File: config.mk
export PLATFORM = ihp-sg13g2
export DESIGN_NAME = mem_access_unit
export DESIGN_NICKNAME = d
export VERILOG_FILES = /design/src/rtl/mem_pkg.sv /design/src/rtl/load_align.sv /design/src/rtl/mem_access_unit.sv
export SDC_FILE = /design/constraint.sdc
export NUM_CORES = 1
export LEC_CHECK = 0
export ABC_AREA = 0
export BUFFER_PORTS_ARGS = -buffer_cell sg13g2_buf_2
export CORE_MARGIN = 22
export CORE_UTILIZATION = 40
export CTS_BUF_LIST = sg13g2_buf_4
export DETAILED_ROUTE_END_ITERATION = 10
export PLACE_DENSITY = 0.66
export SYNTH_ARGS = -nofsm -noshare
export SYNTH_HDL_FRONTEND = slang
export SYNTH_SLANG_ARGS = --single-unit
File: constraint.sdc
create_clock -name clk -period 2.6 [get_ports clk]
set_input_delay 0.39 -clock clk [delete_from_list [all_inputs] [get_ports clk]]
set_output_delay 0.39 -clock clk [all_outputs]
set_load 0.01 [all_outputs]
File: src/rtl/mem_pkg.sv
// mem_pkg
//   Shared definitions for the memory-stage load/store engine:
//   RV32I funct3 access encodings, FSM state type, byte-enable
//   constants and a legality helper used by mem_access_unit.
package mem_pkg;

  localparam logic [2:0] F3_B  = 3'b000;
  localparam logic [2:0] F3_H  = 3'b001;
  localparam logic [2:0] F3_W  = 3'b010;
  localparam logic [2:0] F3_BU = 3'b100;
  localparam logic [2:0] F3_HU = 3'b101;

  typedef enum logic {IDLE, WAIT} mem_state_t;

  localparam logic [3:0] BE_NONE = 4'b0000;
  localparam logic [3:0] BE_B0   = 4'b0001;
  localparam logic [3:0] BE_H0   = 4'b0011;
  localparam logic [3:0] BE_H1   = 4'b1100;
  localparam logic [3:0] BE_ALL  = 4'b1111;

  // Stores have no unsigned variants, so only the plain B/H/W codes are legal.
  function automatic logic f3_legal(input logic [2:0] f3, input logic is_store);
    logic ok;
    ok = 1'b0;
    case (f3)
      F3_B, F3_H, F3_W: ok = 1'b1;
      F3_BU, F3_HU:     ok = !is_store;
      default:          ok = 1'b0;
    endcase
    return ok;
  endfunction

endpackage

File: src/rtl/load_align.sv
// load_align
//   Combinational load formatter: picks the addressed byte or halfword
//   out of the returned memory word and sign/zero extends it.
//   Ports:
//     rdata   in  32  word returned by data memory
//     addr_lo in  2   low byte-address bits of the load
//     funct3  in  3   RV32I load size/sign encoding
//     data    out 32  extended load result
module load_align
  import mem_pkg::*;
(
  input  logic [31:0] rdata,
  input  logic [1:0]  addr_lo,
  input  logic [2:0]  funct3,
  output logic [31:0] data
);

  logic [7:0]  sel_byte;
  logic [15:0] sel_half;

  always_comb begin
    sel_byte = rdata[7:0];
    case (addr_lo)
      2'd0: sel_byte = rdata[7:0];
      2'd1: sel_byte = rdata[15:8];
      2'd2: sel_byte = rdata[23:16];
      2'd3: sel_byte = rdata[31:24];
      default: sel_byte = rdata[7:0];
    endcase
    sel_half = addr_lo[1] ? rdata[31:16] : rdata[15:0];

    case (funct3)
      F3_B:    data = {{24{sel_byte[7]}}, sel_byte};
      F3_BU:   data = {24'b0, sel_byte};
      F3_H:    data = {{16{sel_half[15]}}, sel_half};
      F3_HU:   data = {16'b0, sel_half};
      default: data = rdata;
    endcase
  end

endmodule

File: src/rtl/mem_access_unit.sv
// mem_access_unit
//   Memory-stage load/store engine. Accepts the E->M register outputs,
//   runs one req/ack transaction on the data-memory port per access,
//   steers store bytes, formats load data and stalls the upstream
//   pipeline until the access finishes. Misaligned accesses, illegal
//   funct3 codes and a missing ack all produce a one-cycle fault pulse.
//   Ports:
//     clk, rst          clock / synchronous active-high reset
//     m_aluresult       effective byte address
//     m_writedata       store data
//     m_memread/write   load / store present in M
//     m_funct3          access size and sign
//     m_regwrite        regwrite from E->M register
//     m_regwrite_gated  regwrite to W, suppressed while stalled/faulted
//     m_readdata        extended load data to W
//     m_stall           hold PC/F/D/E/M registers
//     m_fault           one-cycle fault pulse
//     dmem_req/we/addr/wdata/be  registered memory request
//     dmem_rdata/ack    memory response
module mem_access_unit
  import mem_pkg::*;
#(
  parameter int DATA_WIDTH     = 32,
  parameter int ADDRESS_WIDTH  = 32,
  parameter int TIMEOUT_CYCLES = 255
) (
  input  logic                     clk,
  input  logic                     rst,
  input  logic [ADDRESS_WIDTH-1:0] m_aluresult,
  input  logic [DATA_WIDTH-1:0]    m_writedata,
  input  logic                     m_memread,
  input  logic                     m_memwrite,
  input  logic [2:0]               m_funct3,
  input  logic                     m_regwrite,
  output logic                     m_regwrite_gated,
  output logic [DATA_WIDTH-1:0]    m_readdata,
  output logic                     m_stall,
  output logic                     m_fault,
  output logic                     dmem_req,
  output logic                     dmem_we,
  output logic [ADDRESS_WIDTH-1:0] dmem_addr,
  output logic [DATA_WIDTH-1:0]    dmem_wdata,
  output logic [3:0]               dmem_be,
  input  logic [DATA_WIDTH-1:0]    dmem_rdata,
  input  logic                     dmem_ack
);

  localparam int CW = $clog2(TIMEOUT_CYCLES + 1);

  mem_state_t    state_q;
  logic [CW-1:0] wait_cnt_q;
  logic [1:0]    addr_lo_q;
  logic [2:0]    funct3_q;

  logic                  access;
  logic                  legal;
  logic                  aligned;
  logic                  start_ok;
  logic                  start_bad;
  logic                  timeout_hit;
  logic [DATA_WIDTH-1:0] st_wdata;
  logic [3:0]            st_be;
  logic [31:0]           load_data;

  // Classify the access presented in M: both read and write together is
  // treated as illegal, otherwise funct3 legality depends on direction.
  always_comb begin
    access  = m_memread | m_memwrite;
    legal   = !(m_memread && m_memwrite) && f3_legal(m_funct3, m_memwrite);
    aligned = 1'b1;
    case (m_funct3[1:0])
      2'b10:   aligned = (m_aluresult[1:0] == 2'b00);
      2'b01:   aligned = (m_aluresult[0] == 1'b0);
      default: aligned = 1'b1;
    endcase
    start_ok    = (state_q == IDLE) && access && legal && aligned;
    start_bad   = (state_q == IDLE) && access && !(legal && aligned);
    timeout_hit = (state_q == WAIT) && !dmem_ack &&
                  (wait_cnt_q == CW'(TIMEOUT_CYCLES - 1));
  end

  // Store lane steering: data is replicated across lanes so memory only
  // needs the byte enables to pick the right bytes.
  always_comb begin
    st_wdata = m_writedata;
    st_be    = BE_ALL;
    case (m_funct3[1:0])
      2'b00: begin
        st_wdata = {4{m_writedata[7:0]}};
        st_be    = BE_B0 << m_aluresult[1:0];
      end
      2'b01: begin
        st_wdata = {2{m_writedata[15:0]}};
        st_be    = m_aluresult[1] ? BE_H1 : BE_H0;
      end
      default: begin
        st_wdata = m_writedata;
        st_be    = BE_ALL;
      end
    endcase
  end

  // Load formatting uses the latched low address bits and funct3 so the
  // result does not depend on M inputs staying stable during WAIT.
  load_align u_load_align (
    .rdata   (dmem_rdata),
    .addr_lo (addr_lo_q),
    .funct3  (funct3_q),
    .data    (load_data)
  );

  // Pipeline-facing outputs. Faulting accesses and timeouts release the
  // stall but suppress regwrite so the instruction retires as a bubble.
  always_comb begin
    m_stall          = 1'b0;
    m_regwrite_gated = 1'b0;
    m_readdata       = '0;
    if (!rst) begin
      case (state_q)
        IDLE: begin
          if (!access) begin
            m_regwrite_gated = m_regwrite;
          end else if (start_ok) begin
            m_stall = 1'b1;
          end
        end
        WAIT: begin
          if (dmem_ack) begin
            m_regwrite_gated = m_regwrite;
            m_readdata       = dmem_we ? '0 : load_data;
          end else if (!timeout_hit) begin
            m_stall = 1'b1;
          end
        end
        default: ;
      endcase
    end
  end

  // FSM, request registers, wait counter and fault pulse. A late ack in
  // IDLE falls through without effect.
  always_ff @(posedge clk) begin
    if (rst) begin
      state_q    <= IDLE;
      wait_cnt_q <= '0;
      addr_lo_q  <= 2'b00;
      funct3_q   <= 3'b000;
      m_fault    <= 1'b0;
      dmem_req   <= 1'b0;
      dmem_we    <= 1'b0;
      dmem_addr  <= '0;
      dmem_wdata <= '0;
      dmem_be    <= BE_NONE;
    end else begin
      m_fault <= start_bad || timeout_hit;
      case (state_q)
        IDLE: begin
          if (start_ok) begin
            state_q    <= WAIT;
            wait_cnt_q <= '0;
            addr_lo_q  <= m_aluresult[1:0];
            funct3_q   <= m_funct3;
            dmem_req   <= 1'b1;
            dmem_we    <= m_memwrite;
            dmem_addr  <= {m_aluresult[ADDRESS_WIDTH-1:2], 2'b00};
            dmem_wdata <= m_memwrite ? st_wdata : '0;
            dmem_be    <= st_be;
          end
        end
        WAIT: begin
          if (dmem_ack || timeout_hit) begin
            state_q    <= IDLE;
            wait_cnt_q <= '0;
            dmem_req   <= 1'b0;
            dmem_we    <= 1'b0;
            dmem_be    <= BE_NONE;
          end else begin
            wait_cnt_q <= wait_cnt_q + CW'(1);
          end
        end
        default: state_q <= IDLE;
      endcase
    end
  end

endmodule
==> results of run 1 <==
-- routing by layer --
metal,GRT usage [%],vias to the layer above,routed length [um]
Metal1,-,2691,-
Metal2,21.0,2244,12400
Metal3,14.7,105,11600
Metal4,0.0488,0,459
Metal5,0,-,0
-- cells by family (layout without fill, tap and decap cells) --
logic type | count (synthesis) | in the layout
AO/OA/AOI/OAI | 177 | 177
XOR/XNOR | 2 | 2
buffers and inverters | 73 | 316
flip-flops | 83 | 83
multiplexers | 25 | 25
other | 2 | 85
AND/OR/NAND/NOR | 244 | 244
-- power by group through the flow --
stage,registers [mW],logic [mW],clock network [mW]
finish,1.79,0.332,0.558
global route,1.80,0.367,0.626
CTS,1.79,0.329,0.578
detailed placement,1.82,0.328,0
global placement,1.82,0.320,0
floorplan,1.82,0.183,0
-- state kept, by name (all words and copies together), names as in the netlist --
name,count
m_fault,1
wait_cnt_q,8
state_q,1
dmem_wdata,32
addr_lo_q,2
dmem_addr,30
dmem_be,4
dmem_we,1
dmem_req,1
funct3_q,3
-- critical path: stages, from the launching register on --
cell and delay (ns):
dfrbpq_1 0.27, mux2_1 0.21, or3_1 0.13, nand3_1 0.09, buf_1 0.15, buf_1 0.19, a21oi_1 0.12, buf_2 0.11
-- stage by stage --
| step | util (%) | hold slack [ns] | setup slack (ns) |
|---|---|---|---|
| final | 52.9 | 0.267 | 0.649 |
| after global routing | 52.9 | 0.234 | 0.475 |
| after CTS | 52.9 | 0.248 | 0.641 |
| after detailed placement | 51.4 | 0.290 | 0.692 |
| after global placement | 51.4 | 0.284 | 0.793 |
| after floorplan | - | 0.278 | 1.07 |
-- area by class of cell --
cell class                 count  share of cell area [%]
timing repair buffer         272                    20.3
inverter                      14                   0.659
clock inverter                13                   0.612
tie                           85                    5.33
multi-input combinational    448                    35.8
sequential                    83                    35.2
clock buffer                  17                    2.13
-- cells in the mapped netlist, types with 4 or more instances --
master / n
nand2b_1: 13
nor2_1: 21
inv_1: 14
nand2_1: 131
a22oi_1: 18
buf_8: 5
buf_2: 11
a21o_1: 4
mux2_1: 25
buf_1: 41
a21oi_1: 123
nor3_1: 12
nor2b_1: 13
nand3_1: 37
o21ai_1: 30
dfrbpq_1: 83
-- final timing paths --
kind,end,cells past startpoint,start
worst max register to register,dmem_we$_SDFFE_PP0P_,6,wait_cnt_q[4]$_SDFFE_PP0P_
worst max-delay path,m_readdata[27],7,addr_lo_q[1]$_SDFFE_PP0P_
worst min-delay path,dmem_addr[19]$_SDFFE_PP0P_,3,m_aluresult[19]
worst min register to register,dmem_wdata[22]$_SDFFE_PP0P_,2,dmem_wdata[22]$_SDFFE_PP0P_
==> metrics.txt, run 1 <==
routed wire length per instance 26.2 um; Psw 0.514 mW; Filler Cell Count between 1,000 and 1,500; final non-filler cell total 932; register area share after synthesis 46.0%; Chip Height roughly 190 um; failing checks max-fanout violations; hpwl dp about 21,000 um; PortBufs roughly 210; commonest non-fill, non-tap cell in the layout buf_2; Post-Place Cells about 900; clock power share between 20% and 30%; CTS tree built; min Tclk post-route approximately 2.0 ns; Initial DRC Count about 240; initial antenna violation count 0; Peak Freq 512 MHz; WL final 24,400 um; Clock Sinks between 80 and 90; antenna diode count 0; post-synthesis simple-gate area fraction between 20% and 30%; Resized cells post-CTS 0; Vias roughly 5,000; Post-Syn Area per Cell ~15 um2; worst-skew pair later-pin latency ~0.29 ns; worst vdd ir about 0.0033 V; Register Area between 4000 and 5000 um2; combinational family with the most area after synthesis simple AND/OR/NAND/NOR gates; Via density between 5 and 6; measured slew at the worst slew-check pin between 0.4 and 0.5 ns; Sw Ratio roughly a fifth; maximum buffer depth of the clock tree 2; CTS Hold Bufs 0; largest net degree at the start of global routing 17; Critical Path AT 1.56 ns; max-fanout violation count 1; endpoints failing hold 0; clock-pin transition on the worst setup and hold timing paths 0.05 ns; pwr/cell area around 230 nW/um2; Worst R2R Setup Slack 1.30 ns; dpl cell area between 10,000 and 15,000 um2; Worst EP required roughly 2.2 ns; post-synth top area share between 40% and 50%; number of routed nets with antenna violations 0; Slew Limit Headroom about four fifths; Yosys top cell by area dfrbpq_1; CP max FO 8; TritonRoute pass-1 iters 4; area of the multi-input gates around 4100 um2; xor-xnor portion of the synthesized cell area less than 1%; Final period util 75.1%; clk_skew roughly 0.0041 ns; Worst Setup End Kind primary output; # nets final 1,026; die area between 30,000 and 40,000 um2; # rows 39; Tap Count 0; Die Wd ~190 um; register share of total power about two thirds; Root Driver buf_4; Power, Total around 2.7 mW; unrepaired setup endpoints after global routing no; GRT Overall Usage just under 9%; Post-Synthesis Cells 606; Slew Viols, Final 0; setup violators final 0; mux contribution to synthesized area under 10%; htree depth 4; core area 21,900 um2; status finished, violations left; Max Cap Viol 0; ratio of cells with drive above 1 in the final layout between 20% and 30%; compound-cell area share of the yosys netlist 18.8%; startpoint types flop; postcts setup bufs 0; most frequent cells in the layout 207 x buf_2, 131 x nand2_1, 123 x a21oi_1; kind of critical path flop to primary output; Setup Total Neg Slack 0 ns; num ports between 200 and 250; Synth area leaders dfrbpq_1 46%, a21oi_1 13%, nand2_1 11%, mux2_1 5.1%, nand3_1 3.8%; initial core utilization just over 40%; Pleak approximately 700 nW; first-pass GRT wire length approximately 37,000 um; Design Area, Final roughly 12,000 um2; Warnings, synthesis 1; Post-Syn Area between 8000 and 9000 um2; register bit total from synthesis 83; post-synthesis cell type count 32; Primary FF master, synth dfrbpq_1; Area Growth Syn to Fin 30.8%; vias in the first global route 5,241; grt ovf 0; RD Place Congestion just over 0.6; Internal approximately 2.2 mW; DRC errors left 0; Comb pwr share 12.4%; CTS buffer count 17; Hold Path Class input port to flop
Note: power is estimated with default switching activity, not from simulation.
==> inputs of run 2 (changes only) <==
--- a/config.mk
+++ b/config.mk
@@ -5,7 +5,7 @@
 export SDC_FILE = /design/constraint.sdc
 export NUM_CORES = 1
 export LEC_CHECK = 0
-export ABC_AREA = 0
+export ABC_AREA = 1
 export BUFFER_PORTS_ARGS = -buffer_cell sg13g2_buf_2
 export CORE_MARGIN = 22
 export CORE_UTILIZATION = 40
==> constraint.sdc (replaced) <==
create_clock -name clk -period 1.9 [get_ports clk]
set_input_delay 0.285 -clock clk [delete_from_list [all_inputs] [get_ports clk]]
set_output_delay 0.285 -clock clk [all_outputs]
set_load 0.01 [all_outputs]
==> run 2 against run 1 <==
Against the previous run:
- the flow still finishes with violations (max-fanout violations)
- total power grew 47%
- critical path depth grew 1
- non-clock buffer count shrank 3
- setup slack lost 0.52 ns
- synthesized cell count grew 2.8%
- sequential power grew 43%
- clock power grew 38%
- critical path type unchanged
- combinational power grew 88%
- die area grew 1.3%
- hold slack lost 0.10 ns
- count of clock-buffer cells in the layout is the same
- area after synthesis grew 1.7%
- largest cell class is now registers
==> metrics.txt, run 2 <==
status finished, violations left; failing checks max-fanout violations; # nets final around 1,100; Slew Viols, Final 0; Peak Freq about 560 MHz; WL Metal4 508 um; PortBufs between 200 and 250; setup violators final 0; max-fanout violation count 1; Primary FF master, synth dfrbpq_1; Worst EP required between 1.5 and 2 ns; antenna diode count 0; clock-pin transition on the worst setup and hold timing paths around 0.060 ns; Final period util a little over 90%; unrepaired setup endpoints after global routing no; max reg flops 32; min Tclk post-route approximately 1.8 ns; register area share after synthesis a little under half; Post-Syn Area 8990 um2; Area Growth Syn to Fin 28.6%; ratio of cells with drive above 1 in the final layout 26.5%; Yosys top cell by area dfrbpq_1; Tap Count 0; number of routed nets with antenna violations 0; Critical Path AT roughly 1.5 ns; clk_skew 0.0124 ns; RD Place Congestion 0.551; commonest non-fill, non-tap cell in the layout buf_2; CTS buffer count 17; DRC errors left 0; routed wire length per instance between 20 and 30 um; Synth area leaders dfrbpq_1 45%, a21oi_1 10%, o21ai_1 6.1%, nand2_1 5.8%, inv_1 4.7%; synth cell count leaders 102 x a21oi_1, 83 x dfrbpq_1, 78 x inv_1, 72 x nand2_1, 60 x o21ai_1; worst vdd ir slightly below 0.01 V; grt ovf 0; maximum buffer depth of the clock tree 2; largest net degree at the start of global routing 17; first-pass GRT wire length about 35,000 um; Worst Setup End Kind primary output; vias in the first global route approximately 5,300; kind of critical path flop to primary output; post-synthesis cell type count 30; htree depth 4; Initial DRC Count around 240; post-synth top area share between 40 and 50%; Setup Total Neg Slack 0 ns; initial antenna violation count 0; pwr/cell area roughly 340 nW/um2; postcts setup bufs 0; startpoint types flop; final non-filler cell total around 960; register bit total from synthesis 83; Post-Syn Area per Cell 14.4 um2; Root Driver buf_4; CTS Hold Bufs 0; Via density approximately 5.3; core area around 22,000 um2; Max Cap Viol 0; DR WL Metal3 roughly 11,000 um; Power, Total 3.96 mW; CTS tree built; Clock Sinks 83; Slew Limit Headroom 86.3%; CP max FO 8; WL Metal2 between 10,000 and 15,000 um; Die Wd a little under 200 um; worst-skew pair later-pin latency 0.30 ns; num ports 210; TritonRoute pass-1 iters 4; endpoints failing hold 0; Largest Register dmem_wdata; measured slew at the worst slew-check pin 0.343 ns; Pleak between 700 and 800 nW; die area 37,600 um2; GRT Overall Usage between 8 and 9%; Resized cells post-CTS 0; pre-CTS setup slack roughly 0.35 ns; initial core utilization between 40% and 50%; Hold Path Class input port to flop; most frequent cells in the layout 210 x buf_2, 102 x a21oi_1, 91 x inv_1; Post-Place Cells 928; Warnings, synthesis 1; largest registers dmem_wdata x32, dmem_addr x30, wait_cnt_q x8; # rows 39; count leader, synth a21oi_1; WL final roughly 24,000 um; Vias 5,096; hpwl dp between 20,000 and 25,000 um; Filler Cell Count roughly 1,400; final worst setup slack 0.128 ns; Post-Synthesis Cells around 620; Chip Height 194 um
[run 2: cell count changes in the layout (fill, tap and decap cells not counted), moves of 21 or more]
| cell | before | now |
|---|---|---|
| nand2_1 | 131 | 72 |
| nor2_1 | 21 | 46 |
| a21oi_1 | 123 | 102 |
| inv_1 | 27 | 91 |
| o21ai_1 | 30 | 60 |
| nor3_1 | 12 | 34 |
[run 2: power breakdown]
group          total (mW)  switching [mW]  internal (mW)
clock network       0.769           0.421          0.347
registers            2.56          0.0453           2.52
logic               0.625           0.376          0.249
total                3.96           0.842           3.11
[run 2: worst paths after layout]
kind / from / end / slack [ns] / cells past startpoint
max: addr_lo_q[1]$_SDFFE_PP0P_ / m_readdata[3] / 0.13 / 8
min: rst / dmem_wdata[25]$_SDFFE_PP0P_ / 0.17 / 2
min reg2reg: dmem_addr[7]$_SDFFE_PP0P_ / dmem_addr[7]$_SDFFE_PP0P_ / 0.29 / 2
max reg2reg: state_q$_SDFF_PP0_ / dmem_wdata[20]$_SDFFE_PP0P_ / 0.65 / 8
[run 2: final cells by class]
cell class                 instances  area [um2]  area share, %
sequential                        83        4070           35.2
multi-input combinational        408        3760           32.5
timing repair buffer             269        2330           20.2
tie                               85         617           5.33
inverter                          83         475           4.11
clock buffer                      17         247           2.13
clock inverter                    13        70.8          0.612
[run 2: through the flow]
step	instance area [um2]	hold slack (ns)	util, %
final	11600	0.166	52.4
after global routing	11600	0.148	52.4
after CTS	11600	0.158	52.4
after detailed placement	11200	0.278	50.9
after global placement	11200	0.275	50.9
after floorplan	9590	0.288	-
[run 2: cells by family after synthesis]
kind of cell	share of synthesized area, %
compound gates	21.8
simple gates	17.4
buf+inv	12.9
flops	45.2
mux	1.82
xor+xnor	0.807
other cells	0.161
[run 2: worst max-delay path: stages, from the launching register on]
cell	delay, ns
dfrbpq_1	0.22
buf_2	0.16
inv_1	0.15
buf_1	0.15
nor2_2	0.16
a22oi_1	0.11
a22oi_1	0.09
nor3_1	0.06
buf_2	0.09
[run 2: routing by layer]
layer	track usage, %	vias up	share of wire (%)
Metal1	-	2710	-
Metal2	20.2	2299	51
Metal3	14.2	85	47
Metal4	0.170	2	2.1
Metal5	0	-	0.0041
==> inputs of run 3 (changes only) <==
--- a/config.mk
+++ b/config.mk
@@ -5,7 +5,6 @@
 export SDC_FILE = /design/constraint.sdc
 export NUM_CORES = 1
 export LEC_CHECK = 0
-export ABC_AREA = 1
 export BUFFER_PORTS_ARGS = -buffer_cell sg13g2_buf_2
 export CORE_MARGIN = 22
 export CORE_UTILIZATION = 40
==> run 3 against run 2 <==
Against the previous run:
- the run still ends with max-fanout violations unresolved
- critical path depth decreased by 1
- cell count decreased by 1.9%
- combinational power decreased by 26%
- sequential power decreased by 4%
- total power decreased by 7.2%
- count of clock-buffer cells in the layout unchanged
- global-route usage increased by 0.12 points
- clock power decreased by 2%
- sequential share of layout area decreased by 0.24 points
- critical endpoint is now m_readdata[4]
- largest cell class is now multi-input gates
- highest routed layer is now Metal4
==> metrics.txt, run 3 (synthesized netlist as in run 1, its figures left out) <==
Clock Sinks 83; CTS Hold Bufs 0; Filler Cell Count around 1,300; status finished, violations left; pre-CTS setup slack about 0.27 ns; maximum buffer depth of the clock tree 2; worst vdd ir between 0.005 and 0.006 V; Chip Height approximately 190 um; Area Growth Syn to Fin 31.7%; unrepaired setup endpoints after global routing no; Largest Register dmem_wdata; Register Area 4070 um2; DRC errors left 0; vias in the first global route 5,262; Worst Setup End Kind primary output; kind of critical path flop to primary output; Vias just over 5,000; core area ~22,000 um2; antenna diode count 0; CTS buffer count 17; Critical Path AT between 1 and 1.5 ns; Peak Freq 582 MHz; Worst EP required between 1.5 and 2 ns; GRT Overall Usage approximately 8.6%; Via density between 5 and 6; Tap Count 0; initial core utilization between 40% and 50%; number of routed nets with antenna violations 0; initial antenna violation count 0; TritonRoute pass-1 iters 4; Root Driver buf_4; startpoint types flop; endpoints failing hold 0; ratio of cells with drive above 1 in the final layout approximately 25%; largest registers dmem_wdata x32, dmem_addr x30, wait_cnt_q x8; PortBufs about 210; num ports 210; area of the multi-input gates 4140 um2; most frequent cells in the layout 211 x buf_2, 131 x nand2_1, 123 x a21oi_1; setup violators final 0; clk_skew about 0.006 ns; Die Wd ~190 um; WL final 24,100 um; # nets final 1,034; hpwl dp 20,500 um; first-pass GRT wire length 36,000 um; clock-pin transition on the worst setup and hold timing paths around 0.050 ns; RD Place Congestion ~0.62; die area ~37,000 um2; grt ovf 0; max-fanout violation count 1; Final period util 90.4%; commonest non-fill, non-tap cell in the layout buf_2; Setup Total Neg Slack 0 ns; failing checks max-fanout violations; largest net degree at the start of global routing 17; final worst setup slack around 0.18 ns; Slew Viols, Final 0; Pleak around 690 nW; # rows 39; Slew Limit Headroom 81.3%; htree depth 4; pwr/cell area between 300 and 400 nW/um2; worst-skew pair later-pin latency 0.29 ns; min Tclk post-route ~1.7 ns; Initial DRC Count 235; max reg flops 32; Hold Path Class input port to flop; routed wire length per instance between 20 and 30 um; CTS tree built; measured slew at the worst slew-check pin roughly 0.47 ns; Max Cap Viol 0; Core Util, Final a little over half; CP max FO 8
==> run 3: repair_timing <==
item / CTS / global route
pin swaps: 1 / 0
endpoints found under the setup margin: 1 / 19
setup buffers: 2 / 1
resized for setup: 0 / 2
==> run 3: area by class of cell <==
class,count,area share (%)
sequential,83,34.9
inverter,14,0.655
multi-input combinational,448,35.6
tie,85,5.30
timing repair buffer,280,20.8
clock inverter,13,0.608
clock buffer,17,2.12
==> run 3: stage by stage <==
| step | area, um2 | cells | hold slack, ns | total power, mW |
|---|---|---|---|---|
| after global placement | 11300 | 907 | 0.286 | 2.93 |
| final | 11600 | 940 | 0.164 | 3.67 |
| after detailed placement | 11300 | 907 | 0.289 | 2.94 |
| after CTS | 11600 | 939 | 0.138 | 3.70 |
| after floorplan | 9440 | 689 | 0.278 | 2.74 |
| after global routing | 11600 | 940 | 0.119 | 3.82 |
==> run 3: worst paths after layout <==
kind                                             startpoint  cells past startpoint                           to  slack (ns)
worst max register to register   wait_cnt_q[4]$_SDFFE_PP0P_                      6      dmem_be[1]$_SDFFE_PP0P_        0.57
worst min register to register  dmem_wdata[19]$_SDFFE_PP0P_                      2  dmem_wdata[19]$_SDFFE_PP0P_        0.30
worst max-delay path              addr_lo_q[1]$_SDFFE_PP0P_                      7                m_readdata[4]        0.18
worst min-delay path                        m_aluresult[23]                      3   dmem_addr[23]$_SDFFE_PP0P_        0.16
==> run 3: metal layers <==
| metal | global-route usage (%) | wire length (um) |
|---|---|---|
| Metal5 | 0 | 0 |
| Metal4 | 0.159 | 476 |
| Metal3 | 14.5 | 11600 |
| Metal2 | 20.5 | 12100 |
==> run 3: power by group <==
part	internal, mW	total [mW]	switching (mW)
clock	0.347	0.753	0.406
sequential	2.43	2.46	0.0219
combinational	0.196	0.462	0.266
total	2.98	3.67	0.693
==> run 3: worst max-delay path, cell delays in order, from the launching register on <==
cell and delay (ns):
dfrbpq_1 0.26, buf_1 0.23, buf_1 0.19, o21ai_1 0.09
a22oi_1 0.08, a21oi_1 0.05, nor3_1 0.13, buf_2 0.13
